**src/rtl/kronos_mem_arb_pkg.sv**
```systemverilog
// Shared types for the kronos memory arbiter: access owner and per-port request bundle.
package kronos_types;

    typedef enum logic [1:0] {
        NONE  = 2'd0,
        INSTR = 2'd1,
        DATA  = 2'd2
    } mem_owner_t;

    typedef struct packed {
        logic [31:0] addr;
        logic [31:0] wdata;
        logic [3:0]  mask;
        logic        wr;
        logic        req;
    } mem_req_t;

endpackage

```
**src/rtl/kronos_mem_arb_prio.sv**
```systemverilog
// Per-cycle grant decision between fetch and load/store; data wins unless fairness
// (KRONOS_MEM_ARB_FAIR_EN) sees the fetch side denied STARVE_MAX cycles in a row.
module kronos_mem_arb_prio #(
    parameter int STARVE_MAX = 4
) (
    input  logic clk,
    input  logic rstz,
    input  logic instr_req,
    input  logic data_req,
    output logic gnt_i,
    output logic gnt_d
);

`ifdef KRONOS_MEM_ARB_FAIR_EN
    logic [2:0] starve_cnt;
    logic       starved;

    assign starved = instr_req & (int'(starve_cnt) >= STARVE_MAX);
    assign gnt_i   = instr_req & (~data_req | starved);
    assign gnt_d   = data_req & ~starved;

    // Saturates at 7 so a large STARVE_MAX cannot wrap back to zero.
    always_ff @(posedge clk or negedge rstz) begin
        if (!rstz) begin
            starve_cnt <= '0;
        end else if (!instr_req || gnt_i) begin
            starve_cnt <= '0;
        end else if (starve_cnt != 3'd7) begin
            starve_cnt <= starve_cnt + 3'd1;
        end
    end
`else
    localparam int unused_starve_max = STARVE_MAX;
    logic unused_fair;

    assign unused_fair = clk ^ rstz;
    assign gnt_i       = instr_req & ~data_req;
    assign gnt_d       = data_req;
`endif

endmodule

```
**src/rtl/kronos_mem_arb.sv**
```systemverilog
// Shares one single-port SRAM between fetch and load/store; ack + read data one cycle
// after grant. Denied requester gets no ack and must re-present. Fairness: KRONOS_MEM_ARB_FAIR_EN.
module kronos_mem_arb
    import kronos_types::*;
#(
    parameter int ADDR_W     = 32,
    parameter int STARVE_MAX = 4
) (
    input  logic              clk,
    input  logic              rstz,
    input  logic [31:0]       instr_addr,
    input  logic              instr_req,
    output logic              instr_ack,
    output logic [31:0]       instr_data,
    input  logic [31:0]       data_addr,
    input  logic [31:0]       data_wdata,
    input  logic [3:0]        data_mask,
    input  logic              data_wr,
    input  logic              data_req,
    output logic              data_ack,
    output logic [31:0]       data_rdata,
    output logic [ADDR_W-1:0] mem_addr,
    output logic              mem_en,
    output logic              mem_wen,
    output logic [3:0]        mem_mask,
    output logic [31:0]       mem_wdata,
    input  logic [31:0]       mem_rdata
);

    mem_req_t   ireq;
    mem_req_t   dreq;
    mem_req_t   granted;
    mem_owner_t owner;
    logic       gnt_i;
    logic       gnt_d;

    // Fetch never writes, so its bundle carries zero write fields.
    assign ireq = '{addr: instr_addr, wdata: 32'd0, mask: 4'd0, wr: 1'b0, req: instr_req};
    assign dreq = '{addr: data_addr, wdata: data_wdata, mask: data_mask, wr: data_wr, req: data_req};

    kronos_mem_arb_prio #(
        .STARVE_MAX (STARVE_MAX)
    ) u_prio (
        .clk       (clk),
        .rstz      (rstz),
        .instr_req (ireq.req),
        .data_req  (dreq.req),
        .gnt_i     (gnt_i),
        .gnt_d     (gnt_d)
    );

    assign granted = gnt_d ? dreq : (gnt_i ? ireq : mem_req_t'('0));

    assign mem_en    = granted.req;
    assign mem_addr  = {granted.addr[ADDR_W-1:2], 2'b00};
    assign mem_wen   = granted.wr;
    assign mem_mask  = granted.wr ? granted.mask : 4'd0;
    assign mem_wdata = granted.wdata;

    always_ff @(posedge clk or negedge rstz) begin
        if (!rstz) begin
            owner <= NONE;
        end else if (gnt_d) begin
            owner <= DATA;
        end else if (gnt_i) begin
            owner <= INSTR;
        end else begin
            owner <= NONE;
        end
    end

    assign instr_ack  = (owner == INSTR);
    assign data_ack   = (owner == DATA);
    assign instr_data = mem_rdata;
    assign data_rdata = mem_rdata;

endmodule

```
**config.mk**
```make
export PLATFORM = ihp-sg13g2
export DESIGN_NAME = kronos_mem_arb
export DESIGN_NICKNAME = d
export VERILOG_FILES = /design/src/rtl/kronos_mem_arb_pkg.sv /design/src/rtl/kronos_mem_arb_prio.sv /design/src/rtl/kronos_mem_arb.sv
export SDC_FILE = /design/constraint.sdc
export NUM_CORES = 1
export LEC_CHECK = 0
export BUFFER_PORTS_ARGS = -buffer_cell sg13g2_buf_2
export CELL_PAD_IN_SITES_DETAIL_PLACEMENT = 1
export CELL_PAD_IN_SITES_GLOBAL_PLACEMENT = 1
export CORE_MARGIN = 20
export CORE_UTILIZATION = 14
export CTS_CLUSTER_DIAMETER = 150
export CTS_CLUSTER_SIZE = 5
export DETAILED_ROUTE_END_ITERATION = 10
export PLACE_DENSITY = 0.81
export SETUP_SLACK_MARGIN = 0.05
export SYNTH_ARGS = -nofsm -noshare
export SYNTH_HDL_FRONTEND = slang
export SYNTH_SLANG_ARGS = --single-unit
```
**constraint.sdc**
```tcl
create_clock -name clk -period 0.8 [get_ports clk]
set_input_delay 0.12 -clock clk [delete_from_list [all_inputs] [get_ports clk]]
set_output_delay 0.12 -clock clk [all_outputs]
set_load 0.03 [all_outputs]
```
# Word-level counts from Yosys, hierarchy flattened
# Cells that the tools add are included.
[word_totals]
out_inout_bits = 136
register_bits = 2
in_bits = 137
wordCells = 10
[op_classes]
eq_ne = 2
mux = 5
bitwise = 2
[op_table]
columns = ["op", "n"]
rows = [
  ["2-to-1 mux 70 bit", 2],
  ["2-to-1 mux 4 bit", 1],
  ["== test 2 x 1 -> 1 bit (second input constant)", 1],
  ["== test 2 bit (second input constant)", 1],
  ["2-to-1 mux 2 bit", 1],
  ["bitwise AND 1 bit", 1],
  ["2-to-1 mux 1 bit", 1],
  ["inverter 1 bit", 1],
]

# Longest topological paths before layout
# Gate-level depths: netlist of run 1.
[depth]
ltp_word = 5
mapped_depth = 4
depth_no_buf = 2

# Modules after synthesis
# Synthesis of run 1 repeated with hierarchy kept, for this count alone.
[unflattened]
cells_unflattened = 217
hier_area_um2 = 2030.3
[modules_own_cells]
columns = ["module", "area_per_inst_um2", "seq_area_each_um2", "n_inst", "cells_each"]
rows = [
  ["kronos_mem_arb", 2010.4, 98.0, 1, 215],
  ["kronos_mem_arb_prio", 20.0, 0.0, 1, 2],
]

# Worst setup path before layout of run 1
# No wires, ideal clock.
[synth_path]
path_kind = "input -> output"
start = "input data_req"
end = "output mem_addr[10]"
t_arrival_ps = 556
required_time_ps = 680
stages = 3
n_path_buf = 2
slack_ps = 124
cell_sequence = "buf_8 buf_8 o21ai_1"
[synth_between]
elab_chain_cells = 4
[synth_lines]
columns = ["element", "line_no", "text"]
rows = [
  ["from (decl)", "kronos_mem_arb.sv:19", "input logic data_req,"],
  ["inverter 1 bit", "kronos_mem_arb_prio.sv:37", "assign gnt_i = instr_req & ~data_req;"],
  ["bitwise AND 1 bit", "kronos_mem_arb_prio.sv:37", ""],
  ["2-to-1 mux 70 bit", "kronos_mem_arb.sv:52", "assign granted = gnt_d ? dreq : (gnt_i ? ireq : mem_req_t'('0));"],
  ["2-to-1 mux 70 bit (*)", "kronos_mem_arb.sv:52", ""],
  ["to (decl)", "kronos_mem_arb.sv:22", "output logic [ADDR_W-1:0] mem_addr,"],
]
# Every way passes the cells marked *; elsewhere a longest branch is shown, timed or not.

# Worst setup path after layout of run 1
[layout_path]
start = "input instr_req"
end = "output mem_addr[26]"
[layout_between]
elab_chain_cells = 3
[layout_lines]
columns = ["element", "line_no", "text"]
rows = [
  ["from (decl)", "kronos_mem_arb.sv:12", "input logic instr_req,"],
  ["bitwise AND 1 bit", "kronos_mem_arb_prio.sv:37", ""],
  ["2-to-1 mux 70 bit (2 in series)", "kronos_mem_arb.sv:52", ""],
]
# No other way between the ends.

==> results of run 1 <==
## cell usage after synthesis, drive strengths merged
cell type	number
buf	79
tielo	1
o21ai	28
and2	39
a21o	2
or2	1
dfrbpq	2
nor2b	3
nand2	56
## power breakdown
| part | total [W] | switching (W) | internal, W |
|---|---|---|---|
| clock | 0.000176 | 0.0000401 | 0.000136 |
| combinational | 0.000904 | 0.000452 | 0.000452 |
| sequential | 0.000140 | 0.00000118 | 0.000139 |
## per-stage QoR
step	cell area (µm²)	cells	setup WS [ns]	util [%]	total power [W]
CTS	3310	340	0.0463	25.0	0.00114
floorplan	1930	212	0.124	-	0.000772
global placement	3100	334	-0.0147	23.3	0.000897
global route	3640	341	0.0125	27.4	0.00128
detailed placement	3100	334	-0.0626	23.3	0.000921
finish	3640	341	0.0525	27.4	0.00122
## cell families (layout without fill, tap and decap cells)
family / after synthesis / after routing / synth area share, %
buf+inv: 79 / 208 / 38.5
other cells: 1 / 2 / 0.377
flops: 2 / 2 / 5.08
simple gates: 99 / 99 / 41.5
compound gates: 30 / 30 / 14.5
## worst max path at each step
| stage | end | startpoint |
|---|---|---|
| finish | mem_addr[26] | instr_req |
| floorplan | mem_addr[10] | data_req |
| CTS | mem_addr[4] | instr_req |
| detailed placement | mem_addr[22] | data_req |
| global route | mem_addr[26] | instr_req |
| global placement | mem_mask[2] | data_req |
## cell type report
type | count | share of cell area, %
clock buffer | 3 | 1.20
multi-input combinational | 129 | 31.5
sequential | 2 | 2.69
tie | 2 | 0.399
timing repair buffer | 205 | 64.2
## routing by layer
metal | vias to the layer above | global-route usage [%]
Metal5 | - | 0
Metal4 | 0 | 0.206
Metal3 | 36 | 7.17
Metal2 | 707 | 13.5
Metal1 | 850 | -
## repair_timing
item,CTS,global route
pin swaps,4,25
setup buffers,3,1
setup endpoints to repair,55,36
resized for setup,23,37
==> results.json, run 1 <==
{
  "crit_arrival_ns": 0.63,
  "core_um2": 13300,
  "yosys_warnings": 1,
  "drv_slew": 0,
  "start_util_pct": 14.5,
  "insertedDiodeCount": 0,
  "syn_area_um2": 1930,
  "grt_pass1_wl_mm": 13.6,
  "clock_path_buffers": 2,
  "leakage_nw": 602,
  "register_area_um2": 98.0,
  "die_height_um": 157,
  "crit_cells": 6,
  "hold_buffers": 0,
  "synth_top_area_share_pct": 24.9,
  "rsz0062_at_grt": "yes",
  "drtPass1Iterations": 4,
  "status": "complete, no violations",
  "min_path_type": "primary input to asynchronous set/reset pin",
  "slew_headroom_pct": 95.9,
  "grt_pass1_vias": 1667,
  "slowest_delay_ns": 0.14,
  "layout.nets": 480,
  "drive_gt1_share_pct": 64.2,
  "grt_use_total_pct": 5.02,
  "dieWidth_um": 157,
  "critPathBufInv": 4,
  "avgSynthCellArea_um2": 9.13,
  "ys_ff_latch": 2,
  "synth_area_leader_cell": "buf_1",
  "fin_crit_sh_pct": 93.4,
  "final_common_cell": "buf_2",
  "finalSetupTns_ns": 0,
  "largestRegisters": "owner x2",
  "multi_input_area_um2": 1150,
  "tritoncts": "built",
  "fill_cells": 1069,
  "synthToLayoutAreaGrowth_pct": 89.0,
  "h-tree-depth": 1,
  "cp_cell_sequence": "buf_16 -> buf_16 -> buf_16 -> nand2_1 -> o21ai_1 -> buf_2",
  "io_pins": 273,
  "vdd_drop_max_v": 0.00379,
  "grt_max_degree": 9,
  "vias": 1593,
  "hold_violations": 0,
  "gp_congestion": 0.589,
  "metal2_length_mm": 6.08,
  "path_clk_slew_ns": 0.02,
  "route.metal3.wl_mm": 4.04,
  "drt_iter0_markers": 58,
  "synthCells": 211,
  "crit_family": "buffers and inverters",
  "grt_overflow": 0,
  "largest_reg_flops": 2,
  "drc": 0,
  "viasPerCell": 4.67,
  "numCtsBuffers": 3,
  "portBuffers": 170,
  "cp_common_cell": "buf_16",
  "std_cell_rows": 30,
  "final-setup-viol-count": 0,
  "synth_cell_types": 12,
  "cp_slowest_cell": "buf_2",
  "dieArea_um2": 24700,
  "cp_data_required_time_ns": 0.68,
  "ant_nets": 0,
  "top_layer": "Metal4",
  "synthTopCellsByArea": "buf_1, nand2_1, and2_1",
  "fmax_ghz": 1.34,
  "power_density_nw_per_um2": 335,
  "cp-start-kind": "primary input",
  "root_buffer": "buf_4",
  "drv_fanout": 0,
  "antenna_found_initial": 0,
  "cts.sinks": 2,
  "largest_register": "owner",
  "final.min_clock_period_ns": 0.747,
  "cp_max_fo": 7,
  "maxCapViolations": 0,
  "wirelength_mm": 10.3,
  "tapCellCount": 0,
  "wl_per_cell_um": 30.1,
  "endpoint_kind": "primary output",
  "hold_slack_ns": 0.138,
  "crit_type": "primary input to primary output",
  "tightestPinTransition_ns": 0.104,
  "wl_metal4_um": 142,
  "hpwl_mm": 9.20,
  "ys_seq_area_share_pct": 5.08,
  "most-common-layout-cells": "buf_2, and2_1, nand2_1, o21ai_1, nand2_2"
}
No activity file was read; power rests on OpenSTA's default activity.
==> run 2, diff against run 1 <==
==> constraint.sdc (replaced) <==
create_clock -name clk -period 0.8 [get_ports clk]
set_input_delay 0.12 -clock clk [delete_from_list [all_inputs] [get_ports clk]]
set_output_delay 0.12 -clock clk [all_outputs]
set_load 0.01 [all_outputs]
==> run 2 against run 1 <==
  * Final cell count down 1.8%
  * Sequential power about the same
  * Global-route usage is essentially flat
  * Clock-buffer cell count unchanged
  * Die area is the same
  * Wire length down 3.2%
  * Sequential cell count did not move
  * Non-clock buffer count decreased by 6
  * Largest cell class unchanged
  * Largest power group unchanged
==> results.json, run 2 (same netlist as run 1, synthesis figures left out) <==
{
  "fin_area_um2": 3260,
  "crit_arrival_ns": 0.60,
  "p_seq_share_pct": 14.5,
  "maxCapViolations": 0,
  "hold_slack_ns": 0.0764,
  "dieWidth_um": 157,
  "min_path_type": "primary input to flop",
  "multi_input_area_um2": 1090,
  "grt_max_degree": 9,
  "hpwl_mm": 9.02,
  "dieArea_um2": 24700,
  "drc": 0,
  "clkPwrFrac_pct": 18.4,
  "cp_max_fo": 7,
  "largest_register": "owner",
  "hold_buffers": 0,
  "hold_violations": 0,
  "crit_type": "primary input to primary output",
  "gp_congestion": 0.587,
  "grt_overflow": 0,
  "final.min_clock_period_ns": 0.718,
  "power_density_nw_per_um2": 297,
  "path_clk_slew_ns": 0.02,
  "numCtsBuffers": 3,
  "clock_path_buffers": 2,
  "grt_use_total_pct": 4.99,
  "cp-start-kind": "primary input",
  "drive_gt1_share_pct": 60.0,
  "vias": 1521,
  "h-tree-depth": 1,
  "status": "complete, no violations",
  "tritoncts": "built",
  "metal4_usage_pct": 0.206,
  "fill_cells": 1103,
  "leakage_nw": 614,
  "wl_per_cell_um": 29.6,
  "layout.nets": 474,
  "cp_data_required_time_ns": 0.68,
  "slew_headroom_pct": 96.3,
  "viasPerCell": 4.54,
  "cts.sinks": 2,
  "fmax_ghz": 1.39,
  "start_util_pct": 14.5,
  "p_int_w": 0.000648,
  "die_height_um": 157,
  "std_cell_rows": 30,
  "finalSetupTns_ns": 0,
  "drv_slew": 0,
  "final_common_cell": "buf_2",
  "tightestPinTransition_ns": 0.0935,
  "drt_iter0_markers": 42,
  "grt_pass1_vias": 1600,
  "share_comb_of_total_power_pct": 67.1,
  "placed_cell_area_um2": 3070,
  "use_metal3_pct": 7.23,
  "fin_crit_sh_pct": 89.8,
  "top_usage_layer": "Metal2",
  "largestRegisters": "owner x2",
  "root_buffer": "buf_4",
  "place_ws_ns": -0.0164,
  "grt_util_metal2_pct": 13.3,
  "drv_fanout": 0,
  "vdd_drop_max_v": 0.00327,
  "insertedDiodeCount": 0,
  "synthToLayoutAreaGrowth_pct": 69.1,
  "p_sw_share_pct": 32.9,
  "portBuffers": 170,
  "tapCellCount": 0,
  "register_area_um2": 98.0,
  "core_um2": 13300,
  "antenna_found_initial": 0,
  "p_sw_w": 0.000318,
  "ant_nets": 0,
  "wirelength_mm": 9.92,
  "final-setup-viol-count": 0,
  "endpoint_kind": "primary output",
  "grt_pass1_wl_mm": 13.4,
  "fin_ws_ns": 0.0817,
  "largest_reg_flops": 2,
  "rsz0062_at_grt": "yes",
  "drtPass1Iterations": 4,
  "io_pins": 273,
  "most-common-layout-cells": "buf_2, nand2_1, and2_1, o21ai_1, buf_8"
}
run 2: critical path, cell delays in order:
cell,delay [ns]
buf_8,0.05
buf_8,0.08
buf_2,0.08
nand2_1,0.06
o21ai_1,0.09
buf_2,0.11
run 2: area by class of cell:
type	count	share of cell area [%]
tie	2	0.445
timing repair buffer	199	61.9
clock buffer	3	1.34
multi-input combinational	129	33.4
sequential	2	3.01
run 2: path summary, 6_finish.rpt:
path                           start                 end  slack, ns  cells past startpoint
min in group asynchronous       rstz  owner[0]$_DFF_PN0_       0.14                      1
max in group asynchronous       rstz  owner[1]$_DFF_PN0_       0.64                      1
worst max-delay path       instr_req        mem_addr[12]       0.08                      6
worst min-delay path        data_req  owner[1]$_DFF_PN0_       0.08                      1
run 2: routing by layer:
metal,up-vias,wire (µm)
Metal1,833,-
Metal2,662,5770
Metal3,26,4090
Metal4,0,69
Metal5,-,0
run 2: metrics by stage:
| stage | utilization, % | cells | total power (W) |
|---|---|---|---|
| after detailed placement | 23.1 | 330 | 0.000761 |
| after global placement | 23.1 | 330 | 0.000739 |
| after global routing | 24.5 | 335 | 0.00104 |
| final | 24.5 | 335 | 0.000967 |
| after floorplan | - | 212 | 0.000501 |
| after CTS | 24.5 | 335 | 0.000979 |
run 2: power groups by stage:
stage                     sequential, W  combinational, W  clock (W)
after global routing           0.000140          0.000707   0.000193
after floorplan                0.000140          0.000360          0
final                          0.000140          0.000649   0.000178
after detailed placement       0.000141          0.000620          0
after global placement         0.000141          0.000599          0
after CTS                      0.000140          0.000657   0.000182
run 2: what timing repair did:
item	CTS	global route
gates resized for setup	17	3
endpoints found under the setup margin	54	12
pin swaps	3	2
setup buffers	2	0
==> run 3, diff against run 2 <==
--- a/config.mk
+++ b/config.mk
@@ -5,6 +5,7 @@
 export SDC_FILE = /design/constraint.sdc
 export NUM_CORES = 1
 export LEC_CHECK = 0
+export ABC_AREA = 1
 export BUFFER_PORTS_ARGS = -buffer_cell sg13g2_buf_2
 export CELL_PAD_IN_SITES_DETAIL_PLACEMENT = 1
 export CELL_PAD_IN_SITES_GLOBAL_PLACEMENT = 1
@@ -13,7 +14,7 @@
 export CTS_CLUSTER_DIAMETER = 150
 export CTS_CLUSTER_SIZE = 5
 export DETAILED_ROUTE_END_ITERATION = 10
-export PLACE_DENSITY = 0.81
+export PLACE_DENSITY = 0.78
 export SETUP_SLACK_MARGIN = 0.05
 export SYNTH_ARGS = -nofsm -noshare
 export SYNTH_HDL_FRONTEND = slang
==> run 3 against run 2 <==
  * Critical endpoint is now mem_addr[24]
  * Critical path type unchanged
  * Sequential share of layout area decreased by 0.070 points
  * Highest routed layer unchanged
  * Largest cell class unchanged
  * Wire length increased by 2.3%
  * Final area rose by 2.4%
  * Largest power group unchanged
==> results.json, run 3 <==
{
  "cp_slowest_cell": "buf_4",
  "portBuffers": 170,
  "fin_area_um2": 3340,
  "dieArea_um2": 26300,
  "core_um2": 14200,
  "io_pins": 273,
  "drv_slew": 0,
  "antenna_found_initial": 0,
  "synthToLayoutAreaGrowth_pct": 60.1,
  "wl_metal4_um": 58,
  "post-synth-top-count-cell": "nand2_1",
  "p_sw_share_pct": 34.3,
  "wl_per_cell_um": 27.6,
  "critPathBufInv": 4,
  "grt_use_total_pct": 4.85,
  "largestRegisters": "owner x2",
  "fin_cells": 368,
  "fmax_ghz": 1.39,
  "power_density_nw_per_um2": 287,
  "p_int_w": 0.000629,
  "metal2_length_mm": 5.94,
  "slew_headroom_pct": 95.7,
  "cts.sinks": 2,
  "placed_cell_area_um2": 3140,
  "hold_buffers": 0,
  "dieWidth_um": 162,
  "cp_max_fo": 8,
  "ys_seq_area_share_pct": 4.70,
  "final.min_clock_period_ns": 0.718,
  "avgSynthCellArea_um2": 8.41,
  "grt_max_degree": 9,
  "start_util_pct": 14.7,
  "hold_violations": 0,
  "synthTopCellsByCount": "nand2_1, buf_1, inv_1",
  "ant_nets": 0,
  "die_height_um": 162,
  "syn_area_um2": 2080,
  "drtPass1Iterations": 4,
  "layout.nets": 507,
  "tapCellCount": 0,
  "final_common_cell": "buf_2",
  "endpoint_kind": "primary output",
  "viasPerCell": 4.52,
  "crit_family": "buffers and inverters",
  "cp_common_cell": "buf_8",
  "maxCapViolations": 0,
  "leakage_nw": 659,
  "hpwl_mm": 9.24,
  "path_clk_slew_ns": 0.02,
  "status": "complete, no violations",
  "synthCells": 248,
  "slowest_delay_ns": 0.09,
  "tightestPinTransition_ns": 0.107,
  "min_path_type": "primary input to asynchronous set/reset pin",
  "finalPower_w": 0.000958,
  "drc": 0,
  "root_buffer": "buf_4",
  "largest_reg_flops": 2,
  "drive_gt1_share_pct": 52.2,
  "vias": 1663,
  "tritoncts": "built",
  "numCtsBuffers": 3,
  "synth_cell_types": 12,
  "hold_slack_ns": 0.140,
  "place_inst": 362,
  "final-setup-viol-count": 0,
  "largest_register": "owner",
  "grt_pass1_vias": 1820,
  "cp-start-kind": "primary input",
  "share_comb_of_total_power_pct": 67.2,
  "fin_crit_sh_pct": 89.7,
  "p_sw_w": 0.000329,
  "clkPwrFrac_pct": 18.2,
  "grt_overflow": 0,
  "wirelength_mm": 10.2,
  "clock_path_buffers": 2,
  "yosys_warnings": 1,
  "h-tree-depth": 1,
  "rsz0062_at_grt": "yes",
  "synth_area_leader_cell": "nand2_1",
  "std_cell_rows": 31,
  "drt_iter0_markers": 56,
  "gp_congestion": 0.614,
  "grt_pass1_wl_mm": 14.0,
  "synthFlopType": "dfrbpq_1",
  "synthTopCellsByArea": "nand2_1, buf_1, nand3_1",
  "vdd_drop_max_v": 0.00220,
  "synth_top_area_share_pct": 32.4,
  "top_layer": "Metal4",
  "insertedDiodeCount": 0,
  "ys_ff_latch": 2,
  "crit_arrival_ns": 0.60,
  "cp_data_required_time_ns": 0.68,
  "drv_fanout": 0,
  "p_seq_share_pct": 14.6,
  "most-common-layout-cells": "buf_2, nand2_1, inv_1, nand3_1, buf_8",
  "route.metal3.wl_mm": 4.15,
  "crit_type": "primary input to primary output",
  "postLayoutCoreUtil_pct": 23.4,
  "cp_cell_sequence": "buf_4 -> buf_8 -> buf_8 -> nand3_1 -> nand2_1 -> buf_2"
}
run 3: metal layers:
metal   vias up  global-route usage (%)
Metal3       14                    7.23
Metal1      904                       -
Metal4        0                  0.0174
Metal5        -                       0
Metal2      745                    12.8
run 3: kinds of logic (layout without fill, tap and decap cells):
| group | after synthesis | in the layout | share of synthesized area [%] |
|---|---|---|---|
| buffers and inverters | 114 | 233 | 46.0 |
| other | 1 | 2 | 0.348 |
| DFF | 2 | 2 | 4.70 |
| and+or+nand+nor | 131 | 131 | 48.9 |
run 3: worst paths after layout:
kind                           start            endpoint  cells past startpoint
max in group asynchronous       rstz  owner[0]$_DFF_PN0_                      1
min in group clk            data_req  owner[1]$_DFF_PN0_                      2
worst min-delay path            rstz  owner[1]$_DFF_PN0_                      1
worst max-delay path       instr_req        mem_addr[24]                      6
run 3: power by group through the flow:
stage | logic [W] | registers [W] | clock network [W]
floorplan | 0.000363 | 0.000141 | 0
global placement | 0.000595 | 0.000141 | 0
detailed placement | 0.000618 | 0.000141 | 0
CTS | 0.000638 | 0.000140 | 0.000180
global route | 0.000706 | 0.000140 | 0.000190
finish | 0.000644 | 0.000140 | 0.000175
run 3: metrics by stage:
stage                     setup WS (ns)  TNS [ns]
final                            0.0820         0
after global routing             0.0432         0
after CTS                        0.0539         0
after detailed placement        -0.0307    -0.121
after global placement          0.00734         0
after floorplan                   0.295         0
run 3: what timing repair did:
action | in CTS | in global routing
setup endpoints to repair | 40 | 32
setup buffers | 0 | 3
resized for setup | 11 | 8
pin swaps | 0 | 2
cloned | 0 | 0
run 3: area by class of cell:
cell class,instances,area [µm²]
Multi-Input combinational cell,131,1020
Timing Repair Buffer,195,1960
Inverter,35,203
Fill cell,1205,10900
Sequential cell,2,98.0
Tie cell,2,14.5
Clock buffer,3,43.5
